**src/rtl/stuff_reader.sv**
```systemverilog
// stuff_reader: rebuilds the five product slot registers p0..p4 from a stream of 11-bit
// product records {productNumber[2:0], count[3:0], price[3:0]}. Records land in shadow
// registers and are committed atomically only when a complete, error-free load finishes.
//
// Optional feature macro: STUFF_READER_CHECKSUM_EN -- after the fifth record a sixth word
// is expected that must equal the XOR of the five received words.
//
// Ports:
//   clock     rising-edge clock
//   reset_n   asynchronous active-low reset
//   start     single-cycle load request, honoured in IDLE only
//   in_valid  record on in_data is valid
//   in_data   11-bit record
//   in_ready  block can accept a record this cycle
//   p0..p4    committed product slots (registered)
//   busy      load in progress (state other than IDLE)
//   done      one-cycle pulse in the COMMIT cycle of a successful load
//   err       sticky: last load failed; cleared by the next accepted start
//   err_code  00 none, 01 bad slot, 10 duplicate slot, 11 timeout/checksum
module stuff_reader #(
  parameter int unsigned TIMEOUT = 16,
  parameter int unsigned CNT_W   = 8
) (
  input  logic        clock,
  input  logic        reset_n,
  input  logic        start,
  input  logic        in_valid,
  input  logic [10:0] in_data,
  output logic        in_ready,
  output logic [10:0] p0,
  output logic [10:0] p1,
  output logic [10:0] p2,
  output logic [10:0] p3,
  output logic [10:0] p4,
  output logic        busy,
  output logic        done,
  output logic        err,
  output logic [1:0]  err_code
);

  typedef enum logic [1:0] {StIdle, StLoad, StCheck, StCommit} state_e;

  state_e state_q, state_d;

  logic [10:0]      shadow_q [5];
  logic [10:0]      shadow_d [5];
  logic [10:0]      p_q      [5];
  logic [4:0]       mask_q, mask_d;
  logic [2:0]       rec_cnt_q, rec_cnt_d;
  logic [CNT_W-1:0] tmo_q, tmo_d, tmo_inc;
  logic [1:0]       err_code_q, err_code_d;
  logic             err_q;
`ifdef STUFF_READER_CHECKSUM_EN
  logic [10:0]      xor_q, xor_d;
`endif

  logic       hs;
  logic       tmo_hit;
  logic       commit_entry;
  logic [2:0] idx;

  assign hs      = in_valid & in_ready;
  assign idx     = in_data[10:8];
  assign tmo_inc = tmo_q + CNT_W'(1);
  // Timeout fires on the idle cycle that would bring the counter to TIMEOUT.
  assign tmo_hit = in_ready & ~hs & (tmo_inc == CNT_W'(TIMEOUT));
  assign commit_entry = (state_d == StCommit) && (state_q != StCommit);

  // State register
  always_ff @(posedge clock or negedge reset_n) begin
    if (!reset_n) begin
      state_q <= StIdle;
    end else begin
      state_q <= state_d;
    end
  end

  // Next-state logic
  always_comb begin
    state_d = state_q;
    case (state_q)
      StIdle: begin
        if (start) state_d = StLoad;
      end
      StLoad: begin
        if (hs && rec_cnt_q == 3'd4) begin
`ifdef STUFF_READER_CHECKSUM_EN
          state_d = StCheck;
`else
          state_d = StCommit;
`endif
        end else if (tmo_hit) begin
          state_d = StCommit;
        end
      end
`ifdef STUFF_READER_CHECKSUM_EN
      StCheck: begin
        if (hs || tmo_hit) state_d = StCommit;
      end
`endif
      StCommit: state_d = StIdle;
      default:  state_d = StIdle;
    endcase
  end

  // FSM outputs
  always_comb begin
    in_ready = (state_q == StLoad) || (state_q == StCheck);
    busy     = (state_q != StIdle);
    done     = (state_q == StCommit) && (err_code_q == 2'b00);
  end

  // Datapath next-state: shadow fill, slot checks, counters, first-error capture
  always_comb begin
    shadow_d   = shadow_q;
    mask_d     = mask_q;
    rec_cnt_d  = rec_cnt_q;
    tmo_d      = tmo_q;
    err_code_d = err_code_q;
`ifdef STUFF_READER_CHECKSUM_EN
    xor_d      = xor_q;
`endif
    case (state_q)
      StIdle: begin
        if (start) begin
          shadow_d   = '{default: '0};
          mask_d     = '0;
          rec_cnt_d  = '0;
          tmo_d      = '0;
          err_code_d = 2'b00;
`ifdef STUFF_READER_CHECKSUM_EN
          xor_d      = '0;
`endif
        end
      end
      StLoad: begin
        if (hs) begin
          rec_cnt_d = rec_cnt_q + 3'd1;
          tmo_d     = '0;
`ifdef STUFF_READER_CHECKSUM_EN
          xor_d     = xor_q ^ in_data;
`endif
          if (idx >= 3'd5) begin
            if (err_code_q == 2'b00) err_code_d = 2'b01;
          end else if (mask_q[idx]) begin
            if (err_code_q == 2'b00) err_code_d = 2'b10;
          end else begin
            shadow_d[idx] = in_data;
            mask_d[idx]   = 1'b1;
          end
        end else begin
          tmo_d = tmo_inc;
          if (tmo_hit && err_code_q == 2'b00) err_code_d = 2'b11;
        end
      end
`ifdef STUFF_READER_CHECKSUM_EN
      StCheck: begin
        if (hs) begin
          tmo_d = '0;
          if (in_data != xor_q && err_code_q == 2'b00) err_code_d = 2'b11;
        end else begin
          tmo_d = tmo_inc;
          if (tmo_hit && err_code_q == 2'b00) err_code_d = 2'b11;
        end
      end
`endif
      default: ;
    endcase
  end

  // Datapath registers. Slots and err are updated on the edge entering COMMIT so that
  // they are already valid while done is high.
  always_ff @(posedge clock or negedge reset_n) begin
    if (!reset_n) begin
      shadow_q   <= '{default: '0};
      p_q        <= '{default: '0};
      mask_q     <= '0;
      rec_cnt_q  <= '0;
      tmo_q      <= '0;
      err_code_q <= 2'b00;
      err_q      <= 1'b0;
`ifdef STUFF_READER_CHECKSUM_EN
      xor_q      <= '0;
`endif
    end else begin
      shadow_q   <= shadow_d;
      mask_q     <= mask_d;
      rec_cnt_q  <= rec_cnt_d;
      tmo_q      <= tmo_d;
      err_code_q <= err_code_d;
`ifdef STUFF_READER_CHECKSUM_EN
      xor_q      <= xor_d;
`endif
      if (state_q == StIdle && start) begin
        err_q <= 1'b0;
      end else if (commit_entry) begin
        if (err_code_d == 2'b00) begin
          p_q <= shadow_d;
        end else begin
          err_q <= 1'b1;
        end
      end
    end
  end

  assign p0       = p_q[0];
  assign p1       = p_q[1];
  assign p2       = p_q[2];
  assign p3       = p_q[3];
  assign p4       = p_q[4];
  assign err      = err_q;
  assign err_code = err_code_q;

endmodule

```
**config.mk**
```make
export PLATFORM = ihp-sg13g2
export DESIGN_NAME = stuff_reader
export DESIGN_NICKNAME = d
export VERILOG_FILES = /design/src/rtl/stuff_reader.sv
export SDC_FILE = /design/constraint.sdc
export NUM_CORES = 1
export LEC_CHECK = 0
export ABC_AREA = 1
export BUFFER_PORTS_ARGS = -buffer_cell sg13g2_buf_2
export CORE_MARGIN = 25
export CORE_UTILIZATION = 60
export CTS_CLUSTER_SIZE = 5
export DETAILED_ROUTE_END_ITERATION = 10
export PLACE_DENSITY = 0.85
export SYNTH_ARGS = -nofsm -noshare
export SYNTH_HDL_FRONTEND = slang
export SYNTH_SLANG_ARGS = --single-unit
export TNS_END_PERCENT = 50
```
**constraint.sdc**
```tcl
create_clock -name clock -period 3.4 [get_ports clock]
set_clock_uncertainty 0.2 [all_clocks]
set_input_delay 0.68 -clock clock [delete_from_list [all_inputs] [get_ports clock]]
set_output_delay 0.68 -clock clock [all_outputs]
set_load 0.01 [all_outputs]
```
**ihp-sg13g2_excerpts/config.mk**
```make
# Excerpt of ihp-sg13g2/config.mk
# A value set with ?= is a default, which the design's own settings replace.
export DONT_USE_CELLS += \
sg13g2_lgcp_1 \
sg13g2_sighold \
sg13g2_slgcp_1 \
sg13g2_dfrbp_2
export CORE_MARGIN ?= 17.5
export PLACE_DENSITY ?= 0.65
export MIN_ROUTING_LAYER    ?= Metal2
export MAX_ROUTING_LAYER    ?= Metal5
```
**ihp-sg13g2_excerpts/tech.lef**
```lef
# Excerpt of ihp-sg13g2/lef/sg13g2_tech.lef
LAYER Metal1
  TYPE ROUTING ;
  DIRECTION HORIZONTAL ;
  PITCH 0.42 ;
  WIDTH 0.16 ;
END Metal1
LAYER Metal2
  TYPE ROUTING ;
  DIRECTION VERTICAL ;
  PITCH 0.48 ;
  WIDTH 0.20 ;
END Metal2
LAYER Metal3
  TYPE ROUTING ;
  DIRECTION HORIZONTAL ;
  PITCH 0.42 ;
  WIDTH 0.20 ;
END Metal3
LAYER Metal4
  TYPE ROUTING ;
  DIRECTION VERTICAL ;
  PITCH 0.48 ;
  WIDTH 0.20 ;
END Metal4
LAYER Metal5
  TYPE ROUTING ;
  DIRECTION HORIZONTAL ;
  PITCH 0.42 ;
  WIDTH 0.20 ;
END Metal5
# Excerpt of ihp-sg13g2/lef/sg13g2_stdcell.lef
SITE CoreSite
  CLASS CORE ;
  SIZE 0.48 BY 3.78 ;
END CoreSite
```
**ihp-sg13g2_excerpts/setRC.tcl**
```tcl
# Excerpt of ihp-sg13g2/setRC.tcl
# kohm/um and pF/um, for estimates until the routed wires are extracted.
set_layer_rc -layer Metal2 -resistance 2.53519E-03 -capacitance 1.69121E-04
set_layer_rc -layer Metal3 -resistance 1.54329E-03 -capacitance 1.82832E-04
set_layer_rc -layer Metal4 -resistance 6.31424E-04 -capacitance 1.66454E-04
set_layer_rc -layer Metal5 -resistance 6.84051E-04 -capacitance 8.57431E-05
set_wire_rc -signal -resistance 2.07259E-03 -capacitance 1.73072E-04
set_wire_rc -clock -resistance 2.48603E-03 -capacitance 1.44812E-04
```
**ihp-sg13g2_excerpts/cells.lib**
```liberty
/* An excerpt, not the whole library; the values are those that the flow read. Cells: for some kinds
   of gate, the type with the most total area after synthesis of the first run. It also covers part
   of the worst setup path after synthesis of the first run. Some of that path's arcs have their
   delay table, with only the index points near the path's slews and loads. Further tables are
   examples, with their first few index points only. Other cells, attributes and tables are omitted.
   */
/* ihp-sg13g2/lib/sg13g2_stdcell_typ_1p20V_25C.lib */
library (sg13g2_stdcell_typ_1p20V_25C) {
  delay_model : table_lookup;
  capacitive_load_unit (1,pf);
  leakage_power_unit : "1pW";
  time_unit : "1ns";
  voltage_unit : "1V";
  nom_temperature : 25;
  nom_voltage : 1.2;
  operating_conditions (sg13g2_stdcell_typ_1p20V_25C) {
    process : 1;
    temperature : 25;
    voltage : 1.2;
  }
  power_lut_template (POWER_7x7ds1) {
    variable_1 : input_transition_time;
    variable_2 : total_output_net_capacitance;
  }
  lu_table_template (TIMING_DELAY_7x7ds1) {
    variable_1 : input_net_transition;
    variable_2 : total_output_net_capacitance;
  }
  power_lut_template (passive_POWER_7x1ds1) {
    variable_1 : input_transition_time;
  }
  cell (sg13g2_a21oi_1) {
    area : 9.072;
    pin (Y) {
      direction : "output";
      function : "!((A1*A2)+B1)";
      timing () {
        related_pin : "A1";
        timing_sense : negative_unate;
        timing_type : combinational;
        cell_rise (TIMING_DELAY_7x7ds1) {
          index_1 ("0.0186, 0.0966");
          index_2 ("0.001, 0.0234");
          values ( \
            "0.0469102, 0.178703", \
            "0.0726478, 0.211162" \
          );
        }
      }
    }
    pin (A1) {
      direction : "input";
      capacitance : 0.00301392;
      rise_capacitance : 0.00298592;
      fall_capacitance : 0.00304192;
    }
    pin (A2) {
      direction : "input";
      capacitance : 0.00304949;
      rise_capacitance : 0.00309582;
      fall_capacitance : 0.00300316;
    }
    pin (B1) {
      direction : "input";
      capacitance : 0.00287829;
      rise_capacitance : 0.0029488;
      fall_capacitance : 0.00280779;
    }
  }
  cell (sg13g2_buf_16) {
    area : 45.36;
    cell_leakage_power : 1385.39;
    pin (X) {
      direction : "output";
      function : "A";
    }
    pin (A) {
      direction : "input";
      capacitance : 0.0170499;
      rise_capacitance : 0.0173358;
      fall_capacitance : 0.016764;
    }
  }
  cell (sg13g2_buf_8) {
    area : 23.5872;
    pin (X) {
      direction : "output";
      function : "A";
      timing () {
        related_pin : "A";
        timing_sense : positive_unate;
        timing_type : combinational;
        cell_fall (TIMING_DELAY_7x7ds1) {
          index_1 ("0.0186, 0.0966, 0.174");
          index_2 ("0.001, 0.1872");
          values ( \
            "0.0630408, 0.128584", \
            "0.100198, 0.166951", \
            "0.124937, 0.193854" \
          );
        }
      }
    }
    pin (A) {
      direction : "input";
      capacitance : 0.00856578;
      rise_capacitance : 0.00870885;
      fall_capacitance : 0.00842272;
    }
  }
  cell (sg13g2_dfrbpq_1) {
    area : 48.9888;
    cell_leakage_power : 510.516;
    pin (Q) {
      direction : "output";
      function : "IQ";
    }
    pin (CLK) {
      direction : "input";
      capacitance : 0.00276968;
      rise_capacitance : 0.00296935;
      fall_capacitance : 0.00253673;
      internal_power () {
        rise_power (passive_POWER_7x1ds1) {
          index_1 ("0.0186, 0.0966");
          values ( \
            "0.0110468, 0.0106605" \
          );
        }
      }
    }
    pin (D) {
      direction : "input";
      capacitance : 0.00141962;
      rise_capacitance : 0.00140953;
      fall_capacitance : 0.00142972;
    }
    pin (RESET_B) {
      direction : "input";
      capacitance : 0.00508666;
      rise_capacitance : 0.00509659;
      fall_capacitance : 0.00507838;
    }
    ff (IQ,IQN) {
      clear : "RESET_B'";
      clocked_on : "CLK";
      next_state : "D";
    }
  }
  cell (sg13g2_inv_1) {
    area : 5.4432;
    cell_leakage_power : 63.0032;
    pin (Y) {
      direction : "output";
      function : "!(A)";
      timing () {
        related_pin : "A";
        timing_sense : negative_unate;
        timing_type : combinational;
        cell_rise (TIMING_DELAY_7x7ds1) {
          index_1 ("0.0186, 0.0966");
          index_2 ("0.001, 0.0234");
          values ( \
            "0.0205647, 0.0848969", \
            "0.0398334, 0.127379" \
          );
        }
      }
    }
    pin (A) {
      direction : "input";
      capacitance : 0.00286745;
      rise_capacitance : 0.0029192;
      fall_capacitance : 0.00281571;
    }
  }
  cell (sg13g2_nand2_1) {
    area : 7.2576;
    cell_leakage_power : 81.2456;
    pin (Y) {
      direction : "output";
      function : "!(A*B)";
      timing () {
        related_pin : "B";
        timing_sense : negative_unate;
        timing_type : combinational;
        cell_fall (TIMING_DELAY_7x7ds1) {
          index_1 ("0.0186, 0.0966, 0.174");
          index_2 ("0.001, 0.0234, 0.039");
          values ( \
            "0.0350609, 0.128175, 0.191859", \
            "0.0596944, 0.16506, 0.229528", \
            "0.0739712, 0.196359, 0.264002" \
          );
        }
      }
      internal_power () {
        related_pin : "B";
        rise_power (POWER_7x7ds1) {
          index_1 ("0.0186, 0.0966");
          index_2 ("0.001, 0.0234, 0.039");
          values ( \
            "0.00191815, 0.00206323, 0.00203896", \
            "0.00176814, 0.00192937, 0.00193448" \
          );
        }
      }
    }
    pin (A) {
      direction : "input";
      capacitance : 0.00288593;
      rise_capacitance : 0.00292764;
      fall_capacitance : 0.00284422;
    }
    pin (B) {
      direction : "input";
      capacitance : 0.00297812;
      rise_capacitance : 0.00309603;
      fall_capacitance : 0.0028602;
    }
  }
  cell (sg13g2_nand2_2) {
    area : 10.8864;
    pin (Y) {
      direction : "output";
      function : "!(A*B)";
      timing () {
        related_pin : "A";
        timing_sense : negative_unate;
        timing_type : combinational;
        cell_fall (TIMING_DELAY_7x7ds1) {
          index_1 ("0.0186, 0.0966, 0.174");
          index_2 ("0.001, 0.0468, 0.078");
          values ( \
            "0.027759, 0.128487, 0.194985", \
            "0.0486642, 0.169885, 0.237191", \
            "0.0604594, 0.205843, 0.277278" \
          );
        }
      }
    }
    pin (A) {
      direction : "input";
      capacitance : 0.00559162;
      rise_capacitance : 0.00568422;
      fall_capacitance : 0.00549903;
    }
    pin (B) {
      direction : "input";
      capacitance : 0.00571313;
      rise_capacitance : 0.00595231;
      fall_capacitance : 0.00547395;
    }
  }
  cell (sg13g2_nor2_1) {
    area : 7.2576;
    pin (Y) {
      direction : "output";
      function : "!(A+B)";
      timing () {
        related_pin : "B";
        timing_sense : negative_unate;
        timing_type : combinational;
        cell_rise (TIMING_DELAY_7x7ds1) {
          index_1 ("0.0186, 0.0966, 0.174");
          index_2 ("0.001, 0.0234");
          values ( \
            "0.0354437, 0.167884", \
            "0.0583183, 0.203188", \
            "0.0706742, 0.236449" \
          );
        }
      }
    }
    pin (A) {
      direction : "input";
      capacitance : 0.00304068;
      rise_capacitance : 0.00301218;
      fall_capacitance : 0.00306918;
    }
    pin (B) {
      direction : "input";
      capacitance : 0.00291906;
      rise_capacitance : 0.00299277;
      fall_capacitance : 0.00284534;
    }
  }
  cell (sg13g2_nor2_2) {
    area : 10.8864;
    pin (Y) {
      direction : "output";
      function : "!(A+B)";
      timing () {
        related_pin : "B";
        timing_sense : negative_unate;
        timing_type : combinational;
        cell_fall (TIMING_DELAY_7x7ds1) {
          index_1 ("0.0186, 0.0966");
          index_2 ("0.001, 0.0234, 0.039");
          values ( \
            "0.0197571, 0.0476104, 0.0650549", \
            "0.0386333, 0.0870498, 0.10944" \
          );
        }
      }
    }
    pin (A) {
      direction : "input";
      capacitance : 0.00580332;
      rise_capacitance : 0.0057576;
      fall_capacitance : 0.00584904;
    }
    pin (B) {
      direction : "input";
      capacitance : 0.00560432;
      rise_capacitance : 0.00575112;
      fall_capacitance : 0.00545751;
    }
  }
  cell (sg13g2_nor2b_1) {
    area : 9.072;
    cell_leakage_power : 130.258;
    pin (Y) {
      direction : "output";
      function : "!(A+!B_N)";
    }
    pin (A) {
      direction : "input";
      capacitance : 0.00292348;
      rise_capacitance : 0.00299738;
      fall_capacitance : 0.00284958;
    }
    pin (B_N) {
      direction : "input";
      capacitance : 0.00226593;
      rise_capacitance : 0.00229613;
      fall_capacitance : 0.00223574;
    }
  }
}
```
Yosys cells after proc, flatten, opt, wreduce, memory -nomap -nowiden
Cells that the tools add are included.
{ "classes": {"n_eq_ne": 12, "bitwise_logic": 7, "n_addsub": 2, "order_cmp": 5, "n_mux": 38, "reduce_logical": 19} }
{ "ops": {"columns": ["operator", "n"], "rows": [
  ["two-way mux 55 bit", 4],
  ["case mux 55 bit (2 select lines)", 1],
  ["bitwise mux 55 bit", 1],
  ["demux 11 bit (select 3 bit)", 1],
  ["two-way mux 2 bit", 10],
  ["two-way mux 5 bit", 4],
  ["two-way mux 8 bit", 2],
  ["case mux 8 bit (2 select lines)", 1],
  ["!= test 2 bit, second input constant", 6],
  ["two-way mux 11 bit", 1],
  ["case mux 5 bit (2 select lines)", 1],
  ["adder 8 x 1 -> 8 bit, second input constant", 1],
  ["equality test 8 x 5 -> 1 bit, second input constant", 1],
  ["case mux 2 bit (2 select lines)", 2],
  ["logical AND 1 bit", 7],
  ["equality test 2 bit, second input constant", 3],
  ["logical NOT 2 bit", 3],
  ["two-way mux 3 bit", 2],
  ["case mux 3 bit (2 select lines)", 1],
  ["AND reduction 3 bit", 2],
  ["nonzero test 2 bit", 3],
  ["two-way mux 1 bit", 5],
  ["OR 5 bit", 1],
  ["AND reduction 5 bit", 1],
  ["other kinds (15)", 19]
]} }
{ "word_totals": {"reg_bits": 131, "word_cells": 99, "output_inout_bits": 61} }

Longest topological paths before layout
Gate-level depths: netlist of the first run.
{ "depth": {"word_depth": 14, "ltp_mapped": 15, "mapped_depth_nobuf": 13} }

Worst setup path after synthesis of the first run
OpenSTA, ideal clock, no wires.
{ "synth_timing": {"path_type": "input to register", "start": "input port in_data[9]", "end": "register p_q, in the netlist p3[4]", "n_path_buf": 2, "arrival_time_ns": 1.661, "setup_time_ns": 0.119, "path_stages": 15, "setup_slack_ns": 1.420, "cell_sequence": "nor2_1 inv_1 nor2_2 nand2_1 nand2_1 nor2_1 nand2_2 a21oi_1 nand2_1 nand2_1 nand3_1 buf_8 buf_8 nand2_1 nand2_2"} }
{ "synth_via": {"elab_chain_cells": 10, "elab_cells_between_ends": 20} }
{ "synth_rtl": {"columns": ["element", "line_no", "rtl"], "rows": [
  ["start, declared", "28", "input logic [10:0] in_data,"],
  ["inverter 3 -> 4 bit (implied by the code)", "148", "shadow_d[idx] = in_data;"],
  ["greater-or-equal comparator 4 bit (implied by the code) or less-than comparator 4 x 1 -> 1 bit (tied branches)", "148", null],
  ["logical AND 1 bit (implied by the code)", "148", null],
  ["two-way mux 11 bit (implied by the code)", "148", null],
  ["demux 11 bit (select 3 bit)", "148", null],
  ["bitwise mux 55 bit", "148", null],
  ["two-way mux 55 bit", "145", "end else if (mask_q[idx]) begin"],
  ["two-way mux 55 bit", "143", "if (idx >= 3'd5) begin"],
  ["two-way mux 55 bit", "137", "if (hs) begin"],
  ["case mux 55 bit (2 select lines)", "123", "case (state_q)"],
  ["end signal, assigned", "198", "p_q <= shadow_d;"],
  ["end, declared", "47", "logic [10:0] p_q [5];"]
]} }
Parallel ways exist; a longest one is shown, timed or not. The select of a mux whose other input is x is not followed.
A chain may end at the register's enable or synchronous reset.

Worst setup path after layout of the first run
{ "layout_timing": {"start": "input port in_data[10]", "end": "register p_q, in the netlist p0[4]"} }
{ "layout_via": {"elab_cells_between_ends": 20} }
{ "layout_rtl": {"columns": ["element", "line_no", "rtl"], "rows": [
  ["binary-select mux 1 bit (select 3 bit)", "145", null],
  ["two-way mux 1 bit (implied by the code)", "145", null],
  ["two-way mux 2 bit", "145", null],
  ["two-way mux 2 bit *", "143", null],
  ["two-way mux 2 bit *", "137", null],
  ["case mux 2 bit (2 select lines) *", "123", null],
  ["net err_code_d[1]", "51", "logic [1:0] err_code_q, err_code_d;"],
  ["logical NOT 2 bit *", "197", "if (err_code_d == 2'b00) begin"],
  ["AND reduction 3 bit (no source line) *", null, null]
]} }
The timed path passes the listed nets; every way through them passes the cells marked *. The select of a mux whose other input is x is not followed.

Cells and area after synthesis of the first run, for the excerpt's cell types
{ "synth_cell_usage": {"columns": ["cell", "n", "total_area_um2"], "rows": [
  ["dfrbpq_1", 131, 6417.5],
  ["nand2_1", 147, 1066.9],
  ["nand2_2", 83, 903.6],
  ["buf_16", 7, 317.5],
  ["buf_8", 12, 283.0],
  ["inv_1", 33, 179.6],
  ["nor2b_1", 18, 163.3],
  ["a21oi_1", 16, 145.2],
  ["nor2_1", 20, 145.2],
  ["nor2_2", 5, 54.4],
  ["other types (17)", 148, 1413.3],
  ["all cells", 620, 11089.5]
]} }

Worst setup path after synthesis of the first run, arc by arc
OpenSTA, ideal clock, no wires.
{ "synth_path_start": {"path_type": "input to register", "input_arrival_ns": 0.6800} }
{ "synth_path_arcs": {"columns": ["cell", "pins", "edges", "input_slew_ns", "output_load_pF", "cell_delay_ns"], "rows": [
  ["nor2_1", "A->Y", "rise->fall", 0.0000, 0.0085, 0.0345],
  ["inv_1", "A->Y", "fall->rise", 0.0330, 0.0086, 0.0474],
  ["nor2_2", "B->Y", "rise->fall", 0.0452, 0.0112, 0.0420],
  ["nand2_1", "A->Y", "fall->rise", 0.0370, 0.0029, 0.0336],
  ["nand2_1", "A->Y", "rise->fall", 0.0272, 0.0028, 0.0406],
  ["nor2_1", "B->Y", "fall->rise", 0.0306, 0.0086, 0.0845],
  ["nand2_2", "A->Y", "rise->fall", 0.0900, 0.0165, 0.0873],
  ["a21oi_1", "A1->Y", "fall->rise", 0.0710, 0.0062, 0.0958],
  ["nand2_1", "B->Y", "rise->fall", 0.0870, 0.0028, 0.0652],
  ["nand2_1", "A->Y", "fall->rise", 0.0390, 0.0062, 0.0444],
  ["nand3_1", "B->Y", "rise->fall", 0.0400, 0.0084, 0.1060],
  ["buf_8", "A->X", "fall->fall", 0.0979, 0.0647, 0.1235],
  ["buf_8", "A->X", "fall->fall", 0.0416, 0.0523, 0.0922],
  ["nand2_1", "A->Y", "fall->rise", 0.0356, 0.0060, 0.0425],
  ["nand2_2", "B->Y", "rise->fall", 0.0430, 0.0014, 0.0420]
]} }
{ "synth_path_end": {"arrival_time_ns": 1.6614, "t_required_ns": 3.0812, "setup_slack_ns": 1.4198} }

==> out/metrics.sh, run 1 <==
MAX-VDD-IR-DROP_mV=17.24
FINALWORSTPATHREQUIREDPERIOD_PS=2282
SYNTH_TOP_CELL_AREA_SHARE_PCT=57.87
MIN_PERIOD_OVER_PERIOD_PCT=67.12
FINAL-SETUP-VIOL-COUNT=0
SETUP.WORST_PATH.END_CLASS='register'
DP_HPWL_UM=15420
DRV.MAX_CAP_VIOLATION_COUNT=0
DRV_FANOUT=1
HOLD_BUFFERS=0
INTERNAL_mW=3.824
TIMING.REG2REG.WORST_PATH_DEPTH=12
YOSYS-TOP-CELLS-AREA='dfrbpq_1, nand2_1, nand2_2'
TIMING.SLEW.HEADROOM_PCT=84.45
CTS_INSERTED_BUFFERS=49
FIN_TNS_SETUP_PS=0
WHS_ENDPOINT='shadow_q[52]'
IOPINCOUNT=76
AREA.GROWTH.SYNTH_TO_FINAL_PCT=11.45
DESIGN.DIE.AREA_UM2=34580
DR_WL_METAL3_UM=8438
CTS_TREE='done'
BUFFERS_ON_PORTS=75
FINAL-MAX-SLEW-VIOLATION-COUNT=0
WORSTSETUPPATHTYPE='input port to register'
AVGSYNTHCELLAREA_UM2=17.89
REG2REG_SETUP_SLACK_PS=1220
WORSTPATHMAXFANOUT=8
GRT_USE_TOTAL_PCT=8.381
WORSTHOLDSTART='shadow_q[52]'
FLOORPLAN.DIE.WIDTH_UM=186.0
ROUTE.FINAL.WIRE_LENGTH_UM=20870
MIN_PATH_CELLS=1
SHARE_OF_TOTAL_POWER_IN_THE_CLOCK_NETWORK_PCT=22.6
COMBPWRFRAC_PCT=19.8
CTS_NUM_SINKS=131
MAX_CLOCK_FREQ_GHz=0.4382
CLOCKBUFFERDEPTH=3
DRCVIOLATIONCOUNT=0
NUMBER_OF_PLACED_INSTANCES_WITH_TAPS_INCLUDED=723
YOSYS_REGISTER_BITS=131
SYNTH_CELLS=620
FRACTION_OF_LAYOUT_CELLS_WITH_A_SIZE_SUFFIX_ABOVE_1_PCT=28.13
NETSWITCHINGPOWER_mW=1.216
MIN_PATH_TYPE='register to register'
DETAIL_ROUTE.WIRELENGTH.METAL2_UM=11540
VIAS=4743
WORSTSKEWPAIRLATENCY_PS=420
ANTENNA_CELLS=0
POST_CTS.REPAIR.SETUP_BUFFERS=0
TAP-CELL-COUNT=0
CTS_ROOT_BUFFER='buf_4'
ROUTE.METAL4.WL_UM=799
RUN_STATUS='finished, violations left'
CRIT_PATH_START_KIND='input port'
HOLD_VIOLATIONS=0
FAILED_CHECKS='max-fanout violations'
SEQ_POWER_SHARE_PCT=57.6
DOMINANTREGCELLSYNTH='dfrbpq_1'
MAPPEDNETLISTAREA_UM2=11090
DATA_REQUIRED_CRITICAL_PATH_PS=3510
DRT_ITER0_DRC=311
FINAL_CELL_COUNT_NO_FILL=775
POSTROUTEANTENNANETS=0
ROW_COUNT=35
PLACE_CONGESTION=0.5058
PLACE_WORST_SETUP_SLACK_PS=714.2
POST_CTS.RESIZED_INSTANCES=0
WIRE_PER_INST_UM=26.93
DETAIL_ROUTE.VIAS_PER_CELL=6.120
CP_DATA_ARRIVAL_TIME_PS=2390
DIE_HEIGHT_UM=186.0
INITIAL_UTILIZATION_PCT=61.93
GRT_FIRST_PASS_WIRELENGTH_UM=33030
OVERFLOW=0
GRT_SETUP_UNREPAIRED='false'
POST-ROUTE-WORST-SETUP-SLACK_PS=1118
PLACEABLECOREAREA_UM2=17910
WORST_PIN_SLEW_PS=389.9
DRT_PRE_ANTENNA_ITERS=4
YOSYSMOSTFREQUENTCELL='nand2_1'
CLKSLEWWORSTSETUPHOLDPATHS_PS=40
FIN_NETS=789
CLOCK_TREE.HTREE_LEVEL_COUNT=5
LARGEST_NET_DEGREE_AT_THE_START_OF_GLOBAL_ROUTING=17
YOSYS.CELL_TYPES.COUNT=27
POWER_PER_CELL_AREA_nW_PER_UM2=407.9
NUMBER_OF_ANTENNA_VIOLATIONS_AT_THE_FIRST_CHECK_IN_GLOBAL_ROUTING=0
NETLIST.TOP_CELL.BY_AREA='dfrbpq_1'
POWER_SWITCHING_SHARE_PCT=24.13
SYN_NETS=635
TIMING.RR.END='p3[6]'
SYNTH_COMMONEST_CELLS='nand2_1, dfrbpq_1, nand3_1'
FIRST_GLOBAL_VIAS=4926
SYNTH.YOSYS.SEQ_AREA_SHARE_PCT=57.87
YOSYS_WARNINGS=1
LEAKAGE_nW=428.5
REG2REG_FROM='tmo_q[0]'
## area by class of cell
type | instances | area [µm²]
Timing Repair Buffer | 134 | 1121
Sequential cell | 131 | 6418
Clock buffer | 49 | 856.4
Fill cell | 830 | 5548
Inverter | 33 | 179.6
Clock inverter | 3 | 16.33
Multi-Input combinational cell | 425 | 3769
## critical path, stage by stage
cell	delay (ps)
buf_2	80
inv_1	100
nor2_2	80
nand2_1	50
nand2_1	50
nor2_1	120
nand2_2	110
a21oi_1	110
a21oi_1	110
nor2_2	120
buf_1	190
buf_1	190
buf_1	200
nand3_1	160
nand2_2	50
## cells in the final DEF, fill, tap and decap left out, types with 18 or more instances in the layout
cell type and instances:
nand2_1 147, dfrbpq_1 131, nand3_1 98, nand2_2 83, buf_2 78, buf_1 55
inv_1 36, buf_4 34, nor2_1 20, nor2b_1 18
## routing by layer
layer	GRT usage [%]	part of all wire, %	vias to the layer above
Metal5	0	0.46	-
Metal2	22.24	55	2200
Metal1	-	-	2405
Metal4	0.2362	3.8	6
Metal3	12.19	40	132
## through the flow
step / power (mW) / hold slack (ps) / cell area (µm²) / util, %
global route: 5.267 / 89.28 / 12360 / 69.02
CTS: 5.051 / 77.39 / 12360 / 69.02
finish: 5.041 / 76.52 / 12360 / 69.02
detailed placement: 3.920 / 66.50 / 11490 / 64.14
global placement: 3.866 / 64.53 / 11490 / 64.14
floorplan: 3.731 / 55.02 / 11090 / -
## power by group through the flow
stage | registers (mW) | logic (mW) | clock network, mW
global placement | 2.91 | 0.955 | 0
detailed placement | 2.92 | 0.997 | 0
CTS | 2.90 | 1.01 | 1.14
finish | 2.90 | 1.00 | 1.14
floorplan | 2.93 | 0.800 | 0
global route | 2.93 | 1.11 | 1.22
## registers in the layout (all words and copies together) (netlist names), 5 cells and up
name	flops
p3	11
p0	11
tmo_q	8
mask_q	5
shadow_q	55
p4	11
p2	11
p1	11
## cell families after synthesis
kind of cell	count (synthesis)	synth area share, %
xor gates and xnor gates	4	0.5236
AOI/OAI and AO/OA	31	2.650
buffers and inverters	64	8.148
DFF	131	57.87
and+or+nand+nor	390	30.81
## worst max-delay path by stage
| stage | start | end | depth (start not counted) |
|---|---|---|---|
| after floorplan | in_data[9] | p3[4] | 15 |
| after global placement | in_data[8] | p0[9] | 16 |
| after detailed placement | in_data[8] | p0[4] | 16 |
| after CTS | in_data[8] | p0[2] | 16 |
| after global routing | in_data[8] | p0[4] | 16 |
| final | in_data[10] | p0[4] | 15 |
Note: power is estimated with default switching activity, not from simulation.
==> run 2, diff against run 1 <==
--- a/config.mk
+++ b/config.mk
@@ -8,10 +8,10 @@
 export ABC_AREA = 1
 export BUFFER_PORTS_ARGS = -buffer_cell sg13g2_buf_2
 export CORE_MARGIN = 25
-export CORE_UTILIZATION = 60
+export CORE_UTILIZATION = 58
 export CTS_CLUSTER_SIZE = 5
 export DETAILED_ROUTE_END_ITERATION = 10
-export PLACE_DENSITY = 0.85
+export PLACE_DENSITY = 0.82
 export SYNTH_ARGS = -nofsm -noshare
 export SYNTH_HDL_FRONTEND = slang
 export SYNTH_SLANG_ARGS = --single-unit
==> constraint.sdc (replaced) <==
create_clock -name clock -period 2.2 [get_ports clock]
set_clock_uncertainty 0.2 [all_clocks]
set_input_delay 0.44 -clock clock [delete_from_list [all_inputs] [get_ports clock]]
set_output_delay 0.44 -clock clock [all_outputs]
set_load 0.01 [all_outputs]
==> out/metrics.sh, run 2 (synthesis gave the netlist of run 1 again) <==
NETSWITCHINGPOWER_mW=1.885  # +55%
TIMING.RR.END='p2[3]'
WORST_PIN_SLEW_PS=400.7  # +10.86 ps
CTS_ROOT_BUFFER='buf_4'
DETAIL_ROUTE.WIRELENGTH.METAL2_UM=11170  # -3.2%
GRT_FIRST_PASS_WIRELENGTH_UM=33130  # +0.33%
SHARE_OF_TOTAL_POWER_IN_THE_CLOCK_NETWORK_PCT=22.1  # -0.5 points
TIMING.REG2REG.WORST_PATH_DEPTH=13  # +1
MIN_PERIOD_OVER_PERIOD_PCT=88.16
DESIGN.DIE.AREA_UM2=35450  # +2.5%
DRV.MAX_CAP_VIOLATION_COUNT=0  # unchanged
HOLD_BUFFERS=0  # unchanged
WORST_PATH_LARGEST_CELL_DELAY_PS=200  # about the same
ANTENNA_CELLS=0  # unchanged
LARGEST_NET_DEGREE_AT_THE_START_OF_GLOBAL_ROUTING=17  # unchanged
DRCVIOLATIONCOUNT=0  # unchanged
LARGEST_REG_FLOPS=55  # unchanged
RUN_STATUS='finished, violations left'
CLOCK_TREE.HTREE_LEVEL_COUNT=5  # unchanged
ROUTE.FINAL.WIRE_LENGTH_UM=20910  # +0.16%
DATA_REQUIRED_CRITICAL_PATH_PS=2300  # -1210 ps
IOPINCOUNT=76  # unchanged
FINAL-MAX-SLEW-VIOLATION-COUNT=0  # unchanged
UTILIZATION_PCT=66.83  # -2.2 points
ROUTE.METAL4.WL_UM=1038  # +30%
VIAS=4742  # -0.021%
AREA.GROWTH.SYNTH_TO_FINAL_PCT=12.97
CTS_INSERTED_BUFFERS=49  # unchanged
WIRE_PER_INST_UM=26.40  # -2.0%
POWER_PER_CELL_AREA_nW_PER_UM2=627.7  # +54%
WORSTHOLDSTART='shadow_q[32]'
CLOCKBUFFERDEPTH=3  # unchanged
CRIT_PATH_START_KIND='register'
PLACEABLECOREAREA_UM2=18750  # +4.7%
FLOORPLAN.DIE.WIDTH_UM=188.3  # +1.3%
POST_CTS.RESIZED_INSTANCES=0  # unchanged
CTS_TREE='done'
FIN_TNS_SETUP_PS=0  # unchanged
DETAIL_ROUTE.VIAS_PER_CELL=5.987  # -2.2%
POST-ROUTE-WORST-SETUP-SLACK_PS=260.4  # -857.5 ps
BUFFERS_ON_PORTS=75  # unchanged
DRT_PRE_ANTENNA_ITERS=5  # +1
POST_CTS.REPAIR.SETUP_BUFFERS=0  # unchanged
MAX_CLOCK_FREQ_GHz=0.5156
WORSTSKEWPAIRLATENCY_PS=430  # about the same
POSTROUTEANTENNANETS=0  # unchanged
LAYOUT.AREA.SEQ_UM2=6418  # unchanged
DRT_ITER0_DRC=255  # -18%
MIN_PATH_CELLS=1  # unchanged
GRT_SETUP_UNREPAIRED='false'
TIMING.SLEW.HEADROOM_PCT=84.02  # -0.43 points
CRIT_PATH_CELL_TRACE='nand2_2, nor2_2, nand3_1, xnor2_1, nor2_2, nand3_1, nand2_1, nand2b_1, nand3_1, buf_4, buf_1, nand2_1, nand2_2'
MULTIINPUTGATEAREA_UM2=3769  # unchanged
SETUP.WORST_PATH.END_CLASS='register'
NUMBER_OF_ANTENNA_VIOLATIONS_AT_THE_FIRST_CHECK_IN_GLOBAL_ROUTING=0  # unchanged
COMBPWRFRAC_PCT=20.9  # +1.1 points
LAYOUT.CELLS.MOST_COMMON='nand2_1'
INTERNAL_mW=5.979  # +56%
CRITICAL_PATH_S_MOST_FREQUENT_CELL='nand3_1'
LEAKAGE_nW=477.1  # +11%
PLACE_CONGESTION=0.4978  # -1.6%
REG2REG_FROM='tmo_q[0]'
FINAL_CELL_COUNT_NO_FILL=792  # +2.2%
DRV_FANOUT=1  # unchanged
SEQ_POWER_SHARE_PCT=57.0  # -0.6 points
FINALWORSTPATHREQUIREDPERIOD_PS=1940
HOLD_VIOLATIONS=0  # unchanged
CLKSLEWWORSTSETUPHOLDPATHS_PS=40  # about the same
NUMBER_OF_PLACED_INSTANCES_WITH_TAPS_INCLUDED=740  # +2.4%
CP_DATA_ARRIVAL_TIME_PS=2040  # -350 ps
GRT_USE_TOTAL_PCT=8.011  # -0.37 points
FIN_NETS=806  # +2.2%
LARGEST-REGISTER='shadow_q'
MIN_PATH_TYPE='register to register'
DP_HPWL_UM=15990  # +3.7%
TAP-CELL-COUNT=0  # unchanged
POWER_SWITCHING_SHARE_PCT=23.97  # -0.16 points
MOST-COMMON-LAYOUT-CELLS='nand2_1, dfrbpq_1, nand3_1'
DR_WL_METAL3_UM=8697  # +3.1%
MAX-VDD-IR-DROP_mV=13.32  # -23%
CRITICAL-PATH-SLOWEST-CELL='dfrbpq_1'
REG2REG_SETUP_SLACK_PS=260  # -960 ps
INITIAL_UTILIZATION_PCT=59.16  # -2.8 points
FILLER_CELL_COUNT=864  # +4.1%
ROW_COUNT=36  # +2.9%
CTS_NUM_SINKS=131  # unchanged
FRACTION_OF_LAYOUT_CELLS_WITH_A_SIZE_SUFFIX_ABOVE_1_PCT=28.28  # +0.15 points
FIRST_GLOBAL_VIAS=4862  # -1.3%
WORSTSETUPPATHTYPE='register to register'
WHS_ENDPOINT='shadow_q[32]'
PLACE_WORST_SETUP_SLACK_PS=46.54  # -667.7 ps
WORSTPATHMAXFANOUT=8  # unchanged
FINALPOWER_mW=7.864  # +56%
FAILED_CHECKS='max-fanout violations'
DIE_HEIGHT_UM=188.3  # +1.3%
FINAL-SETUP-VIOL-COUNT=0  # unchanged
OVERFLOW=0  # unchanged
[run 2: cell count changes in the layout (fill, tap and decap cells not counted), sizes merged]
cell and change:
buf +17
[run 2: final cells by class]
cell class | count | share of cell area [%]
sequential | 131 | 51.22
clock inverter | 3 | 0.1303
inverter | 33 | 1.434
multi-input combinational | 425 | 30.08
timing repair buffer | 151 | 10.30
clock buffer | 49 | 6.836
[run 2: worst max-delay path by stage]
stage,cells past startpoint,slack (ps),startpoint,to
6_report,13,260,tmo_q[0],p2[3]
4_1_cts,13,280,tmo_q[0],p2[3]
5_1_grt,13,70,tmo_q[0],p2[3]
3_3_place_gp,15,170,in_data[8],p0[9]
2_1_floorplan,15,460,in_data[9],p3[4]
3_5_place_dp,15,50,in_data[8],p0[8]
[run 2: metal layers]
metal	vias to the layer above	GRT usage (%)	share of wire (%)
Metal5	-	0	0
Metal4	0	0.4324	5.0
Metal3	155	11.87	42
Metal2	2149	20.78	53
Metal1	2438	-	-
[run 2: stage by stage]
stage / hold WS [ps] / cell area, µm²
after global routing: 87.83 / 12530
final: 75.52 / 12530
after CTS: 79.23 / 12530
after floorplan: 55.02 / 11090
after global placement: 64.61 / 11660
after detailed placement: 65.56 / 11660
[run 2: power groups by stage]
stage	Combinational (mW)	Clock [mW]	Sequential (mW)
2_1_floorplan	1.24	0	4.53
3_3_place_gp	1.58	0	4.50
3_5_place_dp	1.64	0	4.52
4_1_cts	1.66	1.75	4.49
5_1_grt	1.83	1.87	4.54
6_report	1.64	1.74	4.48
[run 2: critical path: cells and delay by family (launching register included)]
family,cells,cell delay (ps)
XOR/XNOR,1,150
buffers and inverters,2,310
flip-flops,1,200
AND/OR/NAND/NOR,10,940
==> run 3, diff against run 2 <==
--- a/config.mk
+++ b/config.mk
@@ -7,6 +7,7 @@
 export LEC_CHECK = 0
 export ABC_AREA = 1
 export BUFFER_PORTS_ARGS = -buffer_cell sg13g2_buf_2
+export CORE_ASPECT_RATIO = 0.6
 export CORE_MARGIN = 25
 export CORE_UTILIZATION = 58
 export CTS_CLUSTER_SIZE = 5
==> out/metrics.sh, run 3 (synthesis gave the netlist of run 1 again) <==
RUN_STATUS='finished, violations left'
FAILED_CHECKS='max-fanout violations'
CTS_NUM_SINKS=131  # unchanged
FINAL-SETUP-VIOL-COUNT=0  # unchanged
NUMBER_OF_ANTENNA_VIOLATIONS_AT_THE_FIRST_CHECK_IN_GLOBAL_ROUTING=0  # unchanged
LARGEST_NET_DEGREE_AT_THE_START_OF_GLOBAL_ROUTING=17  # unchanged
MIN_PERIOD_OVER_PERIOD_PCT=89.43  # +1.3 points
FILLER_CELL_COUNT=787  # -8.9%
CLKSLEWWORSTSETUPHOLDPATHS_PS=20  # -20 ps
WORSTPATHMAXFANOUT=8  # unchanged
FIN_TNS_SETUP_PS=0  # unchanged
OVERFLOW=0  # unchanged
TIMING.RR.END='p3[4]'
DETAIL_ROUTE.WIRELENGTH.METAL2_UM=11170  # about the same
POSTROUTEANTENNANETS=0  # unchanged
GRT_FIRST_PASS_WIRELENGTH_UM=34460  # +4.0%
TAP-CELL-COUNT=0  # unchanged
TIMING.REG2REG.WORST_PATH_DEPTH=9  # -4
BUFFERS_ON_PORTS=75  # unchanged
LAYOUT.CELLS.MOST_COMMON='nand2_1'
WORSTSETUPPATHTYPE='register to register'
POWER_PER_CELL_AREA_nW_PER_UM2=695.1  # +11%
MAX_CLOCK_FREQ_GHz=0.5083  # -1.4%
FINALWORSTPATHREQUIREDPERIOD_PS=1967  # +27.91 ps
INITIAL_UTILIZATION_PCT=61.18  # +2.0 points
DRT_PRE_ANTENNA_ITERS=5  # unchanged
FRACTION_OF_LAYOUT_CELLS_WITH_A_SIZE_SUFFIX_ABOVE_1_PCT=28.46  # +0.18 points
AREA.GROWTH.SYNTH_TO_FINAL_PCT=18.77
HOLD_VIOLATIONS=0  # unchanged
CLOCKBUFFERDEPTH=3  # unchanged
MIN_PATH_CELLS=1  # unchanged
WORST_PIN_SLEW_PS=422.8  # +22.05 ps
VIAS=4883  # +3.0%
IOPINCOUNT=76  # unchanged
DRV.MAX_CAP_VIOLATION_COUNT=0  # unchanged
MOST-COMMON-LAYOUT-CELLS='nand2_1, dfrbpq_1, nand3_1'
SETUP.WORST_PATH.END_CLASS='register'
REG2REG_FROM='state_q[0]'
WORSTSKEWPAIRLATENCY_PS=370  # -60 ps
ROW_COUNT=27  # -25%
DP_HPWL_UM=16490  # +3.1%
DETAIL_ROUTE.VIAS_PER_CELL=6.150  # +2.7%
FIN_NETS=808  # +0.25%
LARGEST_REG_FLOPS=55  # unchanged
CTS_INSERTED_BUFFERS=49  # unchanged
CTS_ROOT_BUFFER='buf_8'
CP_DATA_ARRIVAL_TIME_PS=2010  # -30 ps
CLOCK_TREE.HTREE_LEVEL_COUNT=5  # unchanged
PLACEABLECOREAREA_UM2=18130  # -3.3%
PLACE_CONGESTION=0.5096  # +2.4%
FLOORPLAN.DIE.WIDTH_UM=228.5  # +21%
DATA_REQUIRED_CRITICAL_PATH_PS=2250  # -50 ps
REG2REG_SETUP_SLACK_PS=230  # -30 ps
GRT_SETUP_UNREPAIRED='false'
LARGEST-REGISTER='shadow_q'
MIN_PATH_TYPE='register to register'
WHS_ENDPOINT='shadow_q[42]'
CRIT_START='state_q[0]'
GRT_USE_TOTAL_PCT=8.409  # +0.40 points
ANTENNA_CELLS=0  # unchanged
CTS_TREE='done'
CRIT_PATH_START_KIND='register'
LAYOUT.AREA.SEQ_UM2=6418  # unchanged
LEAKAGE_nW=417.4  # -13%
DESIGN.DIE.AREA_UM2=35900  # +1.3%
FIRST_GLOBAL_VIAS=5054  # +3.9%
DIE_HEIGHT_UM=157.1  # -17%
UTILIZATION_PCT=72.66  # +5.8 points
TIMING.SLEW.HEADROOM_PCT=83.14  # -0.88 points
FINAL-MAX-SLEW-VIOLATION-COUNT=0  # unchanged
DRT_ITER0_DRC=320  # +25%
ROUTE.FINAL.WIRE_LENGTH_UM=22270  # +6.5%
WIRE_PER_INST_UM=28.05  # +6.3%
MAX-VDD-IR-DROP_mV=14.57  # +9.4%
DRCVIOLATIONCOUNT=0  # unchanged
DRV_FANOUT=1  # unchanged
DR_WL_METAL3_UM=10170  # +17%
ROUTE.METAL4.WL_UM=925  # -11%
MULTIINPUTGATEAREA_UM2=3769  # unchanged
WORSTHOLDSTART='shadow_q[42]'
==> run 3: cell types whose count changed in the layout (fill, tap and decap cells not counted) <==
cell,delta
buf_8,+15
buf_4,-32
buf_16,+16
buf_2,+3
==> run 3: worst max path at each step <==
stage                  to  slack, ps  depth (start not counted)
floorplan           p3[4]        460                         15
global placement    p1[8]        180                         16
detailed placement  p1[8]         10                         16
CTS                 p1[8]        190                         10
global route        p3[8]         40                         14
finish              p3[4]        230                          9
==> run 3: layout make-up <==
| cell class | instances | share of cell area, % |
|---|---|---|
| Sequential cell | 131 | 48.73 |
| Clock buffer | 49 | 11.42 |
| Inverter | 33 | 1.364 |
| Clock inverter | 3 | 0.1240 |
| Timing Repair Buffer | 153 | 9.753 |
| Multi-Input combinational cell | 425 | 28.61 |
==> run 3: what timing repair did <==
action,4_1_cts,5_1_grt
resized for setup,0,1
setup buffers,0,0
hold buffers,0,0
setup endpoints to repair,0,1
==> run 3: layer usage <==
layer / part of all wire (%) / vias to the layer above / GRT usage (%)
Metal1: - / 2445 / -
Metal2: 50 / 2287 / 19.97
Metal3: 46 / 149 / 13.94
Metal4: 4.2 / 2 / 0.4630
Metal5: 0.0045 / - / 0
==> run 3: where the power goes <==
part / switching [mW] / internal (mW)
sequential: 0.226 / 4.28
combinational: 1.03 / 0.608
clock: 0.861 / 2.15
total: 2.12 / 7.04
==> run 3: stage by stage <==
stage	total power [mW]	std cells	setup WS, ps	hold slack [ps]	instance area (µm²)
2_1_floorplan	5.766	620	459.8	55.02	11090
3_3_place_gp	6.045	742	175.8	64.63	11650
3_5_place_dp	6.133	742	14.81	68.96	11650
4_1_cts	9.173	794	185.5	77.28	13170
5_1_grt	9.543	794	40.55	84.27	13170
6_report	9.155	794	232.5	77.63	13170
==> run 3: critical path, cell delays in order (launching register included) <==
cell and delay [ps]:
dfrbpq_1 220, inv_1 80, nor2_1 250, inv_1 270, buf_1 150, nor2b_1 280, nand2_1 150, nand2_1 90
nand3_1 110, nand2_2 40
